`config.mk`:
```
export PLATFORM = ihp-sg13g2
export DESIGN_NAME = data_sel_scan
export DESIGN_NICKNAME = d
export VERILOG_FILES = /design/src/rtl/data_sel_pkg.sv /design/src/rtl/data_sel_ptr.sv /design/src/rtl/data_sel_scan.sv
export SDC_FILE = /design/constraint.sdc
export NUM_CORES = 1
export LEC_CHECK = 0
export ABC_CLOCK_PERIOD_IN_PS = 2500
export BUFFER_PORTS_ARGS = -buffer_cell sg13g2_buf_1
export CORE_AREA = 30 30 93 96
export DETAILED_ROUTE_END_ITERATION = 10
export DIE_AREA = 0 0 123 126
export PLACE_DENSITY_LB_ADDON = 0.15
export SLEW_MARGIN = 20
export SYNTH_ARGS = -nofsm -noshare
export SYNTH_HDL_FRONTEND = slang
export SYNTH_SLANG_ARGS = --single-unit
```
`constraint.sdc`:
```
create_clock -name clk -period 2.5 [get_ports clk]
set_input_delay 0.5 -clock clk [delete_from_list [all_inputs] [get_ports clk]]
set_output_delay 0.5 -clock clk [all_outputs]
set_load 0.02 [all_outputs]
```
`src/rtl/data_sel_pkg.sv`:
```
// data_sel_pkg: mode encodings and output-register FSM states shared by
// the data_sel_scan lane selector and its scan-pointer sub-module.
// Optional lane-mask feature is enabled by defining DATA_SEL_MASK_EN.
package data_sel_pkg;

   localparam logic MODE_MANUAL = 1'b0;
   localparam logic MODE_SCAN   = 1'b1;

   typedef enum logic {ST_EMPTY, ST_FULL} state_t;

endpackage

```
`src/rtl/data_sel_ptr.sv`:
```
// data_sel_ptr: round-robin scan pointer with reload on entry to scan mode
// and a wrapping search for the lowest enabled lane at or above the pointer.
// Lane mask input is tied all-ones by the top unless DATA_SEL_MASK_EN is defined.
module data_sel_ptr
   import data_sel_pkg::*;
#(
   parameter int SEL_W = 2
) (
   input  logic                    clk,
   input  logic                    rst_n,
   input  logic                    mode,
   input  logic                    accept,
   input  logic [(1<<SEL_W)-1:0]   ch_en,
   output logic [SEL_W-1:0]        scan_idx,
   output logic                    scan_ok
);

   localparam int CH = 1 << SEL_W;

   logic [SEL_W-1:0] ptr;
   logic             mode_q;
   logic             reload;
   logic [SEL_W-1:0] base;

   // First scan cycle after manual mode starts the search from lane 0,
   // so a capture on that same cycle takes lane 0 and leaves ptr at 1.
   assign reload = (mode == MODE_SCAN) && (mode_q == MODE_MANUAL);
   assign base   = reload ? '0 : ptr;

   // Wrapping search: first enabled lane starting at base.
   always_comb begin
      scan_idx = base;
      scan_ok  = 1'b0;
      for (int i = 0; i < CH; i++) begin
         if (!scan_ok && ch_en[base + SEL_W'(i)]) begin
            scan_idx = base + SEL_W'(i);
            scan_ok  = 1'b1;
         end
      end
   end

   // Pointer moves only on scan-mode captures; manual captures leave it alone.
   always_ff @(posedge clk or negedge rst_n) begin
      if (!rst_n) begin
         ptr    <= '0;
         mode_q <= MODE_MANUAL;
      end else begin
         mode_q <= mode;
         if (accept && mode == MODE_SCAN)
            ptr <= scan_idx + 1'b1;
         else if (reload)
            ptr <= '0;
      end
   end

endmodule

```
`src/rtl/data_sel_scan.sv`:
```
// data_sel_scan: picks one DATA_W lane of 2**SEL_W (manual sel or round-robin
// scan) into a one-entry valid/ready register; 1 clk accept-to-out_valid,
// full throughput; in_ready = ~out_valid | out_ready. Lane mask: DATA_SEL_MASK_EN.
module data_sel_scan
   import data_sel_pkg::*;
#(
   parameter int DATA_W = 8,
   parameter int SEL_W  = 2
) (
   input  logic                            clk,
   input  logic                            rst_n,
   input  logic                            mode,
   input  logic [SEL_W-1:0]                sel,
   input  logic [(1<<SEL_W)*DATA_W-1:0]    din,
`ifdef DATA_SEL_MASK_EN
   input  logic [(1<<SEL_W)-1:0]           ch_en,
`endif
   input  logic                            in_valid,
   output logic                            in_ready,
   output logic                            out_valid,
   input  logic                            out_ready,
   output logic [DATA_W-1:0]               dout,
   output logic [SEL_W-1:0]                out_ch
);

   logic [(1<<SEL_W)-1:0] en_mask;
   logic [SEL_W-1:0]      scan_idx;
   logic                  scan_ok;
   logic [SEL_W-1:0]      idx;
   logic [DATA_W-1:0]     lane;
   logic                  accept;
   state_t                state, state_nxt;

`ifdef DATA_SEL_MASK_EN
   assign en_mask = ch_en;
`else
   assign en_mask = '1;
`endif

   data_sel_ptr #(.SEL_W(SEL_W)) u_ptr (
      .clk      (clk),
      .rst_n    (rst_n),
      .mode     (mode),
      .accept   (accept),
      .ch_en    (en_mask),
      .scan_idx (scan_idx),
      .scan_ok  (scan_ok)
   );

   // Scan mode with no enabled lane cannot capture, so it refuses input.
   assign out_valid = (state == ST_FULL);
   assign in_ready  = (!out_valid || out_ready) && (mode == MODE_MANUAL || scan_ok);
   assign accept    = in_valid && in_ready;
   assign idx       = (mode == MODE_SCAN) ? scan_idx : sel;
   assign lane      = din[idx*DATA_W +: DATA_W];

   // State register for the one-entry output stage.
   always_ff @(posedge clk or negedge rst_n) begin
      if (!rst_n)
         state <= ST_EMPTY;
      else
         state <= state_nxt;
   end

   // Next state: fill on accept, drain when consumed without a refill.
   always_comb begin
      state_nxt = state;
      case (state)
         ST_EMPTY: if (accept) state_nxt = ST_FULL;
         ST_FULL:  if (out_ready && !accept) state_nxt = ST_EMPTY;
         default:  state_nxt = ST_EMPTY;
      endcase
   end

   // Data/index register; only loads on accept so it holds under backpressure.
   always_ff @(posedge clk or negedge rst_n) begin
      if (!rst_n) begin
         dout   <= '0;
         out_ch <= '0;
      end else if (accept) begin
         dout   <= lane;
         out_ch <= idx;
      end
   end

endmodule

```
== After elaboration in Yosys (flattened, before gate mapping) ==
Cells that the tools add are included.

* $add $sub $neg: 4
* $lt $le $gt $ge: 4
* Shift operators: 1
* Mux-type cells: 21
* Bitwise gates (word level): 3
* Reductions and logical operators: 15

{| class="wikitable"
|+ Operator list
! kind !! number
|-
| $shiftx 32x6->8 || 1
|-
| $lt 2x3->1 const B || 4
|-
| $mux 2 || 6
|-
| $mux 1 || 10
|-
| $bmux 1 s2 || 4
|-
| $logic_and 1x1->1 || 8
|-
| $logic_not 1->1 || 5
|-
| $add 2x1->2 const B || 2
|-
| $add 2x2->2 const B || 2
|-
| $not 1->1 || 3
|-
| $logic_or 1x1->1 || 2
|-
| $pmux 1 s2 || 1
|}

* Flip-flop bits (word level): 14
* Output and inout bits: 12

== Logic depth before layout (Yosys ltp) ==
Gate-level depths: netlist (run 1).

* Depth in word-level cells: 22
* Depth in mapped cells: 5
* Mapped depth without buffers: 4

== By module ==
Synthesis (run 1) repeated with hierarchy kept, for this count alone.

* Cells, all modules: 200
* Area total of the unflattened synthesis: 2559.3 um^2

{| class="wikitable"
|+ Modules (own cells, without submodules)
! module !! instances !! cells an instance !! area an instance (um^2) !! sequential area each (um^2)
|-
| data_sel_scan || 1 || 132 || 1744.8 || 538.9
|-
| data_sel_ptr || 1 || 68 || 814.5 || 147.0
|}

== Least setup slack after synthesis (run 1) ==
Ideal clock, no wire load.

* Kind: input to register
* Start: in out_ready
* End: reg out_ch[0]
* Setup time: 0.123 ns
* Arrival: 1.093 ns
* Required time: 2.377 ns
* Slack: 1.284 ns
* Cell stages on the path: 4
* Path through: nand2b_1 -> and2_1 -> buf_4 -> mux2_2

* Longest elaborated chain between the ends: 3

{| class="wikitable"
|+ RTL lines
! item !! RTL line !! text
|-
| start: declaration || data_sel_scan.sv:21 || <nowiki>input logic out_ready,</nowiki>
|-
| $logic_or 1x1->1 || data_sel_scan.sv:52 || <nowiki>assign in_ready = (!out_valid || out_ready) && (mode == MODE_MANUAL || scan_ok);</nowiki>
|-
| $logic_and 1x1->1 || data_sel_scan.sv:52 ||
|-
| $logic_and 1x1->1 || data_sel_scan.sv:53 || <nowiki>assign accept = in_valid && in_ready;</nowiki>
|-
| end signal: assignment || data_sel_scan.sv:82 || <nowiki>out_ch <= idx;</nowiki>
|-
| end: declaration || data_sel_scan.sv:23 || <nowiki>output logic [SEL_W-1:0] out_ch</nowiki>
|}

No other way between the ends.
A chain may end at the register's enable or synchronous reset.

== Worst setup path after layout (run 1) ==
* Start: in mode
* End: reg dout[5]

* Longest elaborated chain between the ends: 17

{| class="wikitable"
|+ RTL lines
! item !! RTL line !! text
|-
| start: declaration || data_sel_scan.sv:12 || <nowiki>input logic mode,</nowiki>
|-
| parallel branches: the longest is 17 deep, another holds $add 2x1->2 || n/a ||
|-
| end signal: assignment || data_sel_scan.sv:81 || <nowiki>dout <= lane;</nowiki>
|-
| end: declaration || data_sel_scan.sv:22 || <nowiki>output logic [DATA_W-1:0] dout,</nowiki>
|}

Several ways; the timed one is not identified. The select of a mux whose other input is x is not followed.

==> results.sh, run 1 <==
export IMPL_drc=0
export IMPL_ctsResizeCount=0
export IMPL_antenna_found_initial=0
export IMPL_ys_ff_latch=14
export IMPL_io_pins=51
export IMPL_clock_latency_ns=0.17
export IMPL_dp_cells=105
export IMPL_initial_core_util=0.345
export IMPL_reg2reg_slack_ns=1.22
export IMPL_grt_usage=0.0329
export IMPL_required_ns=2.56
export IMPL_criticalPathCategory="in -> reg"
export IMPL_finalHoldViolations=0
export IMPL_area_growth_pct=27.4
export IMPL_crit_fanout=8
export IMPL_drv_fanout=0
export IMPL_grt_pass1_vias=679
export IMPL_synthCells=54
export IMPL_clk_pin_slew_ns=0.07
export IMPL_worst_setup_path_end_kind="flip-flop"
export IMPL_setup_violations=0
export IMPL_period_share=0.626
export IMPL_tightest_slew_ns=0.441
export IMPL_core_area_sq_um=4010
export IMPL_fp_row_count=17
export IMPL_worst_r2r_endpoint="dout[5]"
export IMPL_hp_class="reg -> reg"
export IMPL_die_w_microns=123
export IMPL_dpl_hpwl_mm=3.30
export IMPL_post_drt_wl_per_cell_microns=33.7
export IMPL_cts_setup_buffers=0
export IMPL_place_gp_congestion=0.575
export IMPL_drive_gt1_frac=0.0463
export IMPL_clk_path_buf_depth=2
export IMPL_vias=558
export IMPL_synthesis_nets=93
export IMPL_worst_ep_arrival_time_ns=1.63
export IMPL_max_clock_freq_ghz=0.639
export IMPL_dieHeight_microns=126
export IMPL_cts_max_level=1
export IMPL_grt_overflow_total=0
export IMPL_postCtsHoldBufs=0
export IMPL_nets=149
export IMPL_antenna_cells=0
export IMPL_wl_mm=3.64
export IMPL_final_cell_mix="53 x buf_1, 14 x dfrbpq_1, 9 x mux2_1"
export IMPL_io_buffers=50
export IMPL_drt_iter0_markers=30
export IMPL_cts_root_buf="buf_2"
export IMPL_pwr_density_cell_nw_per_um2=313
export IMPL_relSlewSlack=0.824
export IMPL_clkSinkCount=14
export IMPL_dr_pass1_iters=4
export IMPL_cap_violations=0
export IMPL_slew_violations=0
export IMPL_timing_rr_start="u_ptr.mode_q"
export IMPL_final_common_cell="buf_1"
export IMPL_power_total_uw=551
export IMPL_vdd_ir_drop_max_v=0.00206
export IMPL_yosys_warnings=1
export IMPL_synthDistinctLibCells=15
export IMPL_holdPathEnd="out_ch[1]"
export IMPL_place_area_sq_um=1740
export IMPL_numCtsBuffers=3
export IMPL_avgSynthCellArea_sq_um=25.6
export IMPL_finish_instance_area_sq_um=1760
export IMPL_whs_path_depth=1
export IMPL_cts_tree="done"
export IMPL_fp_dieArea_sq_um=15500
export IMPL_viasPerCell=5.17
export IMPL_outcome="finished clean"
export IMPL_grt_start_max_net_pins=9
export IMPL_fin_crit_ns=1.56
export IMPL_hp_start="out_ch[1]"
export IMPL_finalSetupTns_ns=0
export IMPL_taps=0
export IMPL_grt_pass1_wl_mm=5.29
export IMPL_final_cells=108
export IMPL_cp_start_kind="input port"
export IMPL_seq_area_frac_synth=0.495
export IMPL_rr_worst_depth=5
export IMPL_p_leak_nw=146
export IMPL_rsz0062_at_grt="no"
export IMPL_syn_area_sq_um=1380
export IMPL_drtAntennaViolNets=0
export IMPL_finalClockSkew_ns=0.000672
## cell type report
cell class                      instances  area, sq um
Fill cell                             261         2250
Multi-Input combinational cell         33          630
Timing Repair Buffer                   54          399
Clock buffer                            3         27.2
Inverter                                4         21.8
Sequential cell                        14          686
## how the worst max path moves through the flow
stage | startpoint | endpoint | slack (ns)
after floorplan | out_ready | out_ch[0] | 1.28
after global placement | mode | dout[4] | 0.77
after detailed placement | mode | dout[5] | 0.73
after CTS | mode | dout[5] | 0.94
after global routing | mode | dout[0] | 0.89
final | mode | dout[5] | 0.94
## where the power goes
group / switching [mW] / internal [mW]
Sequential: 0.0130 / 0.347
Clock: 0.0412 / 0.0242
Combinational: 0.0594 / 0.0670
## cells in the mapped netlist
| cell | instances | share of area |
|---|---|---|
| and2_1 | 1 | 0.0066 |
| nand4_1 | 1 | 0.0079 |
| buf_4 | 1 | 0.010 |
| or3_1 | 1 | 0.0092 |
| a21oi_1 | 3 | 0.020 |
| mux2_2 | 1 | 0.014 |
| dfrbpq_1 | 14 | 0.50 |
| buf_8 | 1 | 0.017 |
| mux2_1 | 9 | 0.12 |
| o21ai_1 | 4 | 0.026 |
| mux4_1 | 8 | 0.22 |
| inv_1 | 4 | 0.016 |
| nand2b_1 | 2 | 0.013 |
| nand3_1 | 3 | 0.020 |
| buf_2 | 1 | 0.0066 |
## flip-flops by register name, summed over array words and instances, names as in the netlist
name	cells
out_valid	1
u_ptr.ptr	2
u_ptr.mode_q	1
out_ch	2
dout	8
## per-layer routing
| layer | vias up | track usage | wire [microns] |
|---|---|---|---|
| Metal5 | - | 0 | 0 |
| Metal4 | 0 | 0 | 28 |
| Metal3 | 4 | 0.0468 | 1520 |
| Metal2 | 221 | 0.0902 | 2090 |
| Metal1 | 333 | - | - |
## through the flow
step	hold slack [ns]	util	setup WS [ns]
after detailed placement	0.308	0.433	0.733
after global placement	0.303	0.433	0.768
after CTS	0.329	0.440	0.935
final	0.324	0.440	0.935
after global routing	0.342	0.440	0.885
after floorplan	0.282	-	1.28
## critical path, cell delays in order
cell and delay (ns):
buf_1 0.11, o21ai_1 0.39, buf_4 0.26, mux4_1 0.25
mux2_1 0.11
## cell families after synthesis
family / synth area share
buffers and inverters: 0.0498
AOI/OAI and AO/OA: 0.0459
and+or+nand+nor: 0.0564
muxes: 0.353
DFF: 0.495
(Power assumes the default switching activity.)
==> run 2: changes to the inputs <==
--- a/config.mk
+++ b/config.mk
@@ -5,7 +5,7 @@
 export SDC_FILE = /design/constraint.sdc
 export NUM_CORES = 1
 export LEC_CHECK = 0
-export ABC_CLOCK_PERIOD_IN_PS = 2500
+export ABC_CLOCK_PERIOD_IN_PS = 1500
 export BUFFER_PORTS_ARGS = -buffer_cell sg13g2_buf_1
 export CORE_AREA = 30 30 93 96
 export DETAILED_ROUTE_END_ITERATION = 10
==> constraint.sdc (replaced) <==
create_clock -name clk -period 1.5 [get_ports clk]
set_input_delay 0.3 -clock clk [delete_from_list [all_inputs] [get_ports clk]]
set_output_delay 0.3 -clock clk [all_outputs]
set_load 0.02 [all_outputs]
==> run 2 against run 1 <==
Flip-flop and latch count did not move. Utilization increased by 0.27 points. Worst setup slack got worse by 0.55 ns. Final area grew 0.62%. Largest cell class unchanged.
==> results.sh, run 2 (synthesis results as in run 1) <==
export IMPL_final_cell_mix="54 x buf_1, 14 x dfrbpq_1, 9 x mux2_1"
export IMPL_cp_top_family="multiplexers"
export IMPL_taps=0
export IMPL_grt_pass1_wl_mm=5.20
export IMPL_cp_start_kind="flip-flop"
export IMPL_fp_dieArea_sq_um=15500
export IMPL_viasPerCell=5.25
export IMPL_postCtsHoldBufs=0
export IMPL_worst_ep_arrival_time_ns=1.17
export IMPL_path_cells="nand3_1 > o21ai_1 > buf_1 > mux4_1 > mux2_1"
export IMPL_use_metal4=0
export IMPL_p_sw_frac=0.206
export IMPL_max_stage_delay_ns=0.27
export IMPL_clock_latency_ns=0.17
export IMPL_combinationalPowerShare=0.230
export IMPL_io_pins=51
export IMPL_grtUsagemetal2=0.0857
export IMPL_outcome="finished clean"
export IMPL_gr_usage_metal3=0.0484
export IMPL_tightest_slew_ns=0.214
export IMPL_drv_fanout=0
export IMPL_required_ns=1.56
export IMPL_area_growth_pct=28.2
export IMPL_netSwitchingPower_uw=190
export IMPL_largest_register_ffs=8
export IMPL_grt_usage=0.0323
export IMPL_multiInputGateArea_sq_um=630
export IMPL_rsz0062_at_grt="no"
export IMPL_clkSinkCount=14
export IMPL_p_leak_nw=146
export IMPL_finalHoldViolations=0
export IMPL_cts_max_level=1
export IMPL_cts_setup_buffers=0
export IMPL_cts_root_buf="buf_2"
export IMPL_post_drt_wl_per_cell_microns=33.0
export IMPL_wl_mm=3.63
export IMPL_layout_setup_ws_ns=0.390
export IMPL_drive_gt1_frac=0.0545
export IMPL_hp_class="in -> reg"
export IMPL_criticalPathCategory="reg -> reg"
export IMPL_power_total_uw=920
export IMPL_rr_worst_depth=5
export IMPL_power_sequential_fraction=0.652
export IMPL_clk_pin_slew_ns=0.07
export IMPL_numCtsBuffers=3
export IMPL_crit_path_top_delay_cell="mux4_1"
export IMPL_finish_instance_area_sq_um=1770
export IMPL_clk_path_buf_depth=2
export IMPL_dpl_hpwl_mm=3.27
export IMPL_period_share=0.740
export IMPL_grt_busiest_layer="Metal2"
export IMPL_dieHeight_microns=126
export IMPL_grt_start_max_net_pins=9
export IMPL_p_clk_frac=0.118
export IMPL_pwr_density_cell_nw_per_um2=518
export IMPL_fin_crit_ns=1.11
export IMPL_slew_violations=0
export IMPL_place_gp_congestion=0.582
export IMPL_drt_iter0_markers=51
export IMPL_antenna_found_initial=0
export IMPL_die_w_microns=123
export IMPL_finalSetupTns_ns=0
export IMPL_drc=0
export IMPL_place_ws_ns=0.191
export IMPL_nets=151
export IMPL_antenna_cells=0
export IMPL_fp_row_count=17
export IMPL_p_int_uw=730
export IMPL_vias=577
export IMPL_max_clock_freq_ghz=0.901
export IMPL_cts_tree="done"
export IMPL_final_cells=110
export IMPL_seq_area_sq_um=686
export IMPL_final_common_cell="buf_1"
export IMPL_grt_overflow_total=0
export IMPL_whs_path_depth=1
export IMPL_initial_core_util=0.345
export IMPL_grt_pass1_vias=692
export IMPL_io_buffers=50
export IMPL_ctsResizeCount=0
export IMPL_dp_cells=107
export IMPL_worst_setup_path_end_kind="flip-flop"
export IMPL_worstSetupPathDepth=5
export IMPL_dr_pass1_iters=4
export IMPL_place_area_sq_um=1750
export IMPL_core_area_sq_um=4010
export IMPL_vdd_ir_drop_max_v=0.00216
export IMPL_fillers=251
export IMPL_top_register="dout"
export IMPL_cp_num_buf_inv=1
export IMPL_drtAntennaViolNets=0
export IMPL_finalClockSkew_ns=0.000508
export IMPL_largestRegisters="dout x8, out_ch x2, u_ptr.ptr x2"
export IMPL_setup_violations=0
export IMPL_relSlewSlack=0.915
export IMPL_cap_violations=0
export IMPL_crit_fanout=5
==> run 2: cell types whose count changed in the layout (fill, tap and decap cells not counted), sizes merged <==
cell  change
buf       +2
==> run 2: final cells by class <==
type                            instances  area share
Inverter                                4      0.0123
Multi-Input combinational cell         33       0.355
Timing Repair Buffer                   56       0.231
Clock buffer                            3      0.0153
Sequential cell                        14       0.387
==> run 2: routing by layer <==
metal | vias up | wire, microns
Metal5 | - | 0
Metal2 | 235 | 2060
Metal3 | 6 | 1540
Metal1 | 336 | -
Metal4 | 0 | 25
==> run 2: metrics by stage <==
stage	utilization	hold slack, ns
after floorplan	-	0.282
after global placement	0.436	0.304
after detailed placement	0.436	0.308
after CTS	0.443	0.281
after global routing	0.443	0.286
final	0.443	0.287
==> run 2: worst paths after layout <==
| check | endpoint | slack, ns | from |
|---|---|---|---|
| max in group asynchronous | dout[6] | 0.78 | rst_n |
| min in group asynchronous | dout[4] | 0.43 | rst_n |
| worst max register to register | dout[2] | 0.39 | u_ptr.mode_q |
| worst min register to register | dout[3] | 0.32 | dout[3] |
| worst max-delay path | dout[2] | 0.39 | u_ptr.mode_q |
| worst min-delay path | u_ptr.mode_q | 0.29 | mode |
==> run 2: power by group through the flow <==
stage          Sequential, mW  Clock [mW]  Combinational, mW
2_1_floorplan           0.639           0              0.108
3_3_place_gp            0.609           0              0.214
3_5_place_dp            0.610           0              0.217
4_1_cts                 0.600       0.117              0.217
5_1_grt                 0.604       0.123              0.230
6_report                0.600       0.109              0.211
==> run 2: worst register-to-register path: cells and delay by family (launching register included) <==
kind / cells / stage delay, ns
buf+inv: 1 / 0.20
flops: 1 / 0.25
simple gates: 1 / 0.11
compound gates: 1 / 0.08
mux: 2 / 0.38
==> run 3: changes to the inputs <==
--- a/config.mk
+++ b/config.mk
@@ -5,11 +5,12 @@
 export SDC_FILE = /design/constraint.sdc
 export NUM_CORES = 1
 export LEC_CHECK = 0
-export ABC_CLOCK_PERIOD_IN_PS = 1500
+export ABC_AREA = 1
+export ABC_CLOCK_PERIOD_IN_PS = 900
 export BUFFER_PORTS_ARGS = -buffer_cell sg13g2_buf_1
-export CORE_AREA = 30 30 93 96
+export CORE_MARGIN = 30
+export CORE_UTILIZATION = 40
 export DETAILED_ROUTE_END_ITERATION = 10
-export DIE_AREA = 0 0 123 126
 export PLACE_DENSITY_LB_ADDON = 0.15
 export SLEW_MARGIN = 20
 export SYNTH_ARGS = -nofsm -noshare
==> constraint.sdc (replaced) <==
create_clock -name clk -period 0.9 [get_ports clk]
set_input_delay 0.18 -clock clk [delete_from_list [all_inputs] [get_ports clk]]
set_output_delay 0.18 -clock clk [all_outputs]
set_load 0.02 [all_outputs]
==> run 3 against run 2 <==
The run now ends with negative setup slack unresolved. Total power up 71%. Sequential share of layout area down 11 points. Area after synthesis up 28%. Critical path type unchanged. Largest cell class is now multi-input combinational cells. Highest routed layer unchanged.
==> results.sh, run 3 <==
export IMPL_outcome="finished with violations"
export IMPL_violations="negative setup slack"
export IMPL_ys_ff_latch=14
export IMPL_power_sequential_fraction=0.618
export IMPL_use_metal4=0
export IMPL_combinationalPowerShare=0.266
export IMPL_gr_usage_metal3=0.0744
export IMPL_antenna_found_initial=0
export IMPL_worst_setup_path_end_kind="flip-flop"
export IMPL_clock_latency_ns=0.17
export IMPL_antenna_cells=0
export IMPL_post_synth_main_area_contributors="dfrbpq_1 39%, nand3_1 17%, nand2_1 14%"
export IMPL_drtAntennaViolNets=0
export IMPL_layout_setup_ws_ns=-0.00193
export IMPL_fillers=271
export IMPL_dpl_hpwl_mm=4.18
export IMPL_largest_register_ffs=8
export IMPL_fin_crit_ns=0.902
export IMPL_largestRegisters="dout x8, out_ch x2, u_ptr.ptr x2"
export IMPL_rsz0062_at_grt="yes"
export IMPL_clk_pin_slew_ns=0.07
export IMPL_netSwitchingPower_uw=367
export IMPL_top_register="dout"
export IMPL_fp_row_count=17
export IMPL_yosys_warnings=1
export IMPL_area_growth_pct=38.2
export IMPL_grt_start_max_net_pins=9
export IMPL_grt_usage=0.0411
export IMPL_numCtsBuffers=3
export IMPL_finalHoldViolations=0
export IMPL_hp_start="in_valid"
export IMPL_clkSinkCount=14
export IMPL_taps=0
export IMPL_syn_area_sq_um=1770
export IMPL_synth_top_cell_by_area="dfrbpq_1"
export IMPL_slew_violations=0
export IMPL_crit_path_top_delay_cell="dfrbpq_2"
export IMPL_grt_pass1_vias=1207
export IMPL_power_total_mw=1.57
export IMPL_final_common_cell="buf_1"
export IMPL_vias=1079
export IMPL_p_sw_frac=0.234
export IMPL_required_ns=0.97
export IMPL_grt_overflow_total=0
export IMPL_worst_ep_arrival_time_ns=0.97
export IMPL_timing_rr_start="u_ptr.mode_q"
export IMPL_crit_top_cell="nand2_1"
export IMPL_drc=0
export IMPL_max_clock_freq_ghz=1.11
export IMPL_vdd_ir_drop_max_v=0.00459
export IMPL_crit_fanout=6
export IMPL_nets=266
export IMPL_io_pins=51
export IMPL_cts_root_buf="buf_2"
export IMPL_place_gp_congestion=0.547
export IMPL_p_clk_frac=0.116
export IMPL_finalClockSkew_ns=0.000372
export IMPL_viasPerCell=4.80
export IMPL_synthDistinctLibCells=16
export IMPL_drive_gt1_frac=0.156
export IMPL_p_int_mw=1.20
export IMPL_relSlewSlack=0.933
export IMPL_post_drt_wl_per_cell_microns=20.9
export IMPL_seq_area_frac_synth=0.387
export IMPL_tightest_slew_ns=0.169
export IMPL_cap_violations=0
export IMPL_io_buffers=50
export IMPL_initial_core_util=0.417
export IMPL_criticalPathCategory="reg -> reg"
export IMPL_seq_area_sq_um=689
export IMPL_final_cell_mix="66 x buf_1, 35 x nand2_1, 34 x nand3_1"
export IMPL_synth_top_cell_area_share=0.387
export IMPL_hp_class="in -> reg"
export IMPL_synthTopCellsByCount="35 x nand2_1, 34 x nand3_1, 27 x inv_1, 14 x dfrbpq_1, 11 x nand2_2"
export IMPL_pwr_density_cell_nw_per_um2=640
export IMPL_setup_violations=2
export IMPL_path_cells="nand3_1 > nand2_2 > buf_1 > nand2b_1 > nand3_1 > nand2_1 > nand2_1 > nand2_1"
export IMPL_place_ws_ns=-0.0802
export IMPL_clk_path_buf_depth=2
export IMPL_drt_iter0_markers=66
export IMPL_grt_pass1_wl_mm=7.31
export IMPL_max_stage_delay_ns=0.21
export IMPL_synthesis_nets=185
export IMPL_fp_dieArea_sq_um=16000
export IMPL_wl_mm=4.70
export IMPL_p_leak_nw=121
export IMPL_crit_start="u_ptr.mode_q"
export IMPL_period_share=1.00
export IMPL_dieHeight_microns=127
export IMPL_grt_busiest_layer="Metal2"
export IMPL_drv_fanout=0
export IMPL_synth_most_common_cell="nand2_1"
export IMPL_core_area_sq_um=4260
export IMPL_grtUsagemetal2=0.0916
export IMPL_dr_pass1_iters=4
export IMPL_cts_tree="done"
export IMPL_cp_start_kind="flip-flop"
export IMPL_avgSynthCellArea_sq_um=12.2
export IMPL_multiInputGateArea_sq_um=856
export IMPL_die_w_microns=127
export IMPL_synth_flop_cell="dfrbpq_1"
export IMPL_cts_max_level=1
export IMPL_synthCells=146
==> run 3: area by class of cell <==
cell class	instances	area share
Clock buffer	3	0.0111
Inverter	28	0.0636
Multi-Input combinational cell	98	0.349
Sequential cell	14	0.281
Timing Repair Buffer	82	0.295
==> run 3: metal layers <==
metal | wire length (microns) | up-vias
Metal5 | 0 | -
Metal4 | 44 | 0
Metal3 | 2400 | 11
Metal2 | 2260 | 450
Metal1 | - | 618
==> run 3: kinds of logic (layout without fill, tap and decap cells) <==
group / after synthesis / after routing / synth area share
simple gates: 93 / 93 / 0.451
buf+inv: 34 / 113 / 0.131
flops: 14 / 14 / 0.387
compound gates: 4 / 4 / 0.0215
mux: 1 / 1 / 0.0102
==> run 3: worst paths after layout <==
kind | to | cells after the start | slack [ns]
setup reg to reg | dout[7] | 8 | -0.002
hold / removal | out_valid | 2 | 0.17
max in group asynchronous | dout[2] | 2 | 0.41
setup / recovery | dout[7] | 8 | -0.002
hold reg to reg | dout[6] | 2 | 0.30
min in group asynchronous | u_ptr.mode_q | 1 | 0.30
==> run 3: power by group through the flow <==
stage               Combinational [mW]  Sequential (mW)  Clock (mW)
finish                           0.417            0.970       0.182
global route                     0.470            0.975       0.210
CTS                              0.416            0.968       0.187
detailed placement               0.407            0.984           0
global placement                 0.399            0.983           0
floorplan                        0.183             1.03           0
==> run 3: timing repair <==
action	4_1_cts	5_1_grt
hold buffers	0	0
gates cloned	0	0
setup buffers	1	1
resized for setup	4	6
pin swaps	9	7
setup endpoints to repair	6	9
==> run 3: through the flow <==
stage          cell area, sq um  setup TNS (ns)  cells   util  hold slack, ns
4_1_cts                    2420         -0.0164    224  0.569           0.169
3_3_place_gp               2370          -0.373    220  0.558           0.276
2_1_floorplan              1780               0    146      -           0.212
5_1_grt                    2450          -0.816    225  0.576           0.163
6_report                   2450        -0.00201    225  0.576           0.170
3_5_place_dp               2370          -0.567    220  0.558           0.283
==> run 3: worst max-delay path: cells and delay by family (launching register included) <==
kind / cells / cell delay, ns
flip-flops: 1 / 0.21
AND/OR/NAND/NOR: 7 / 0.48
buffers and inverters: 1 / 0.11
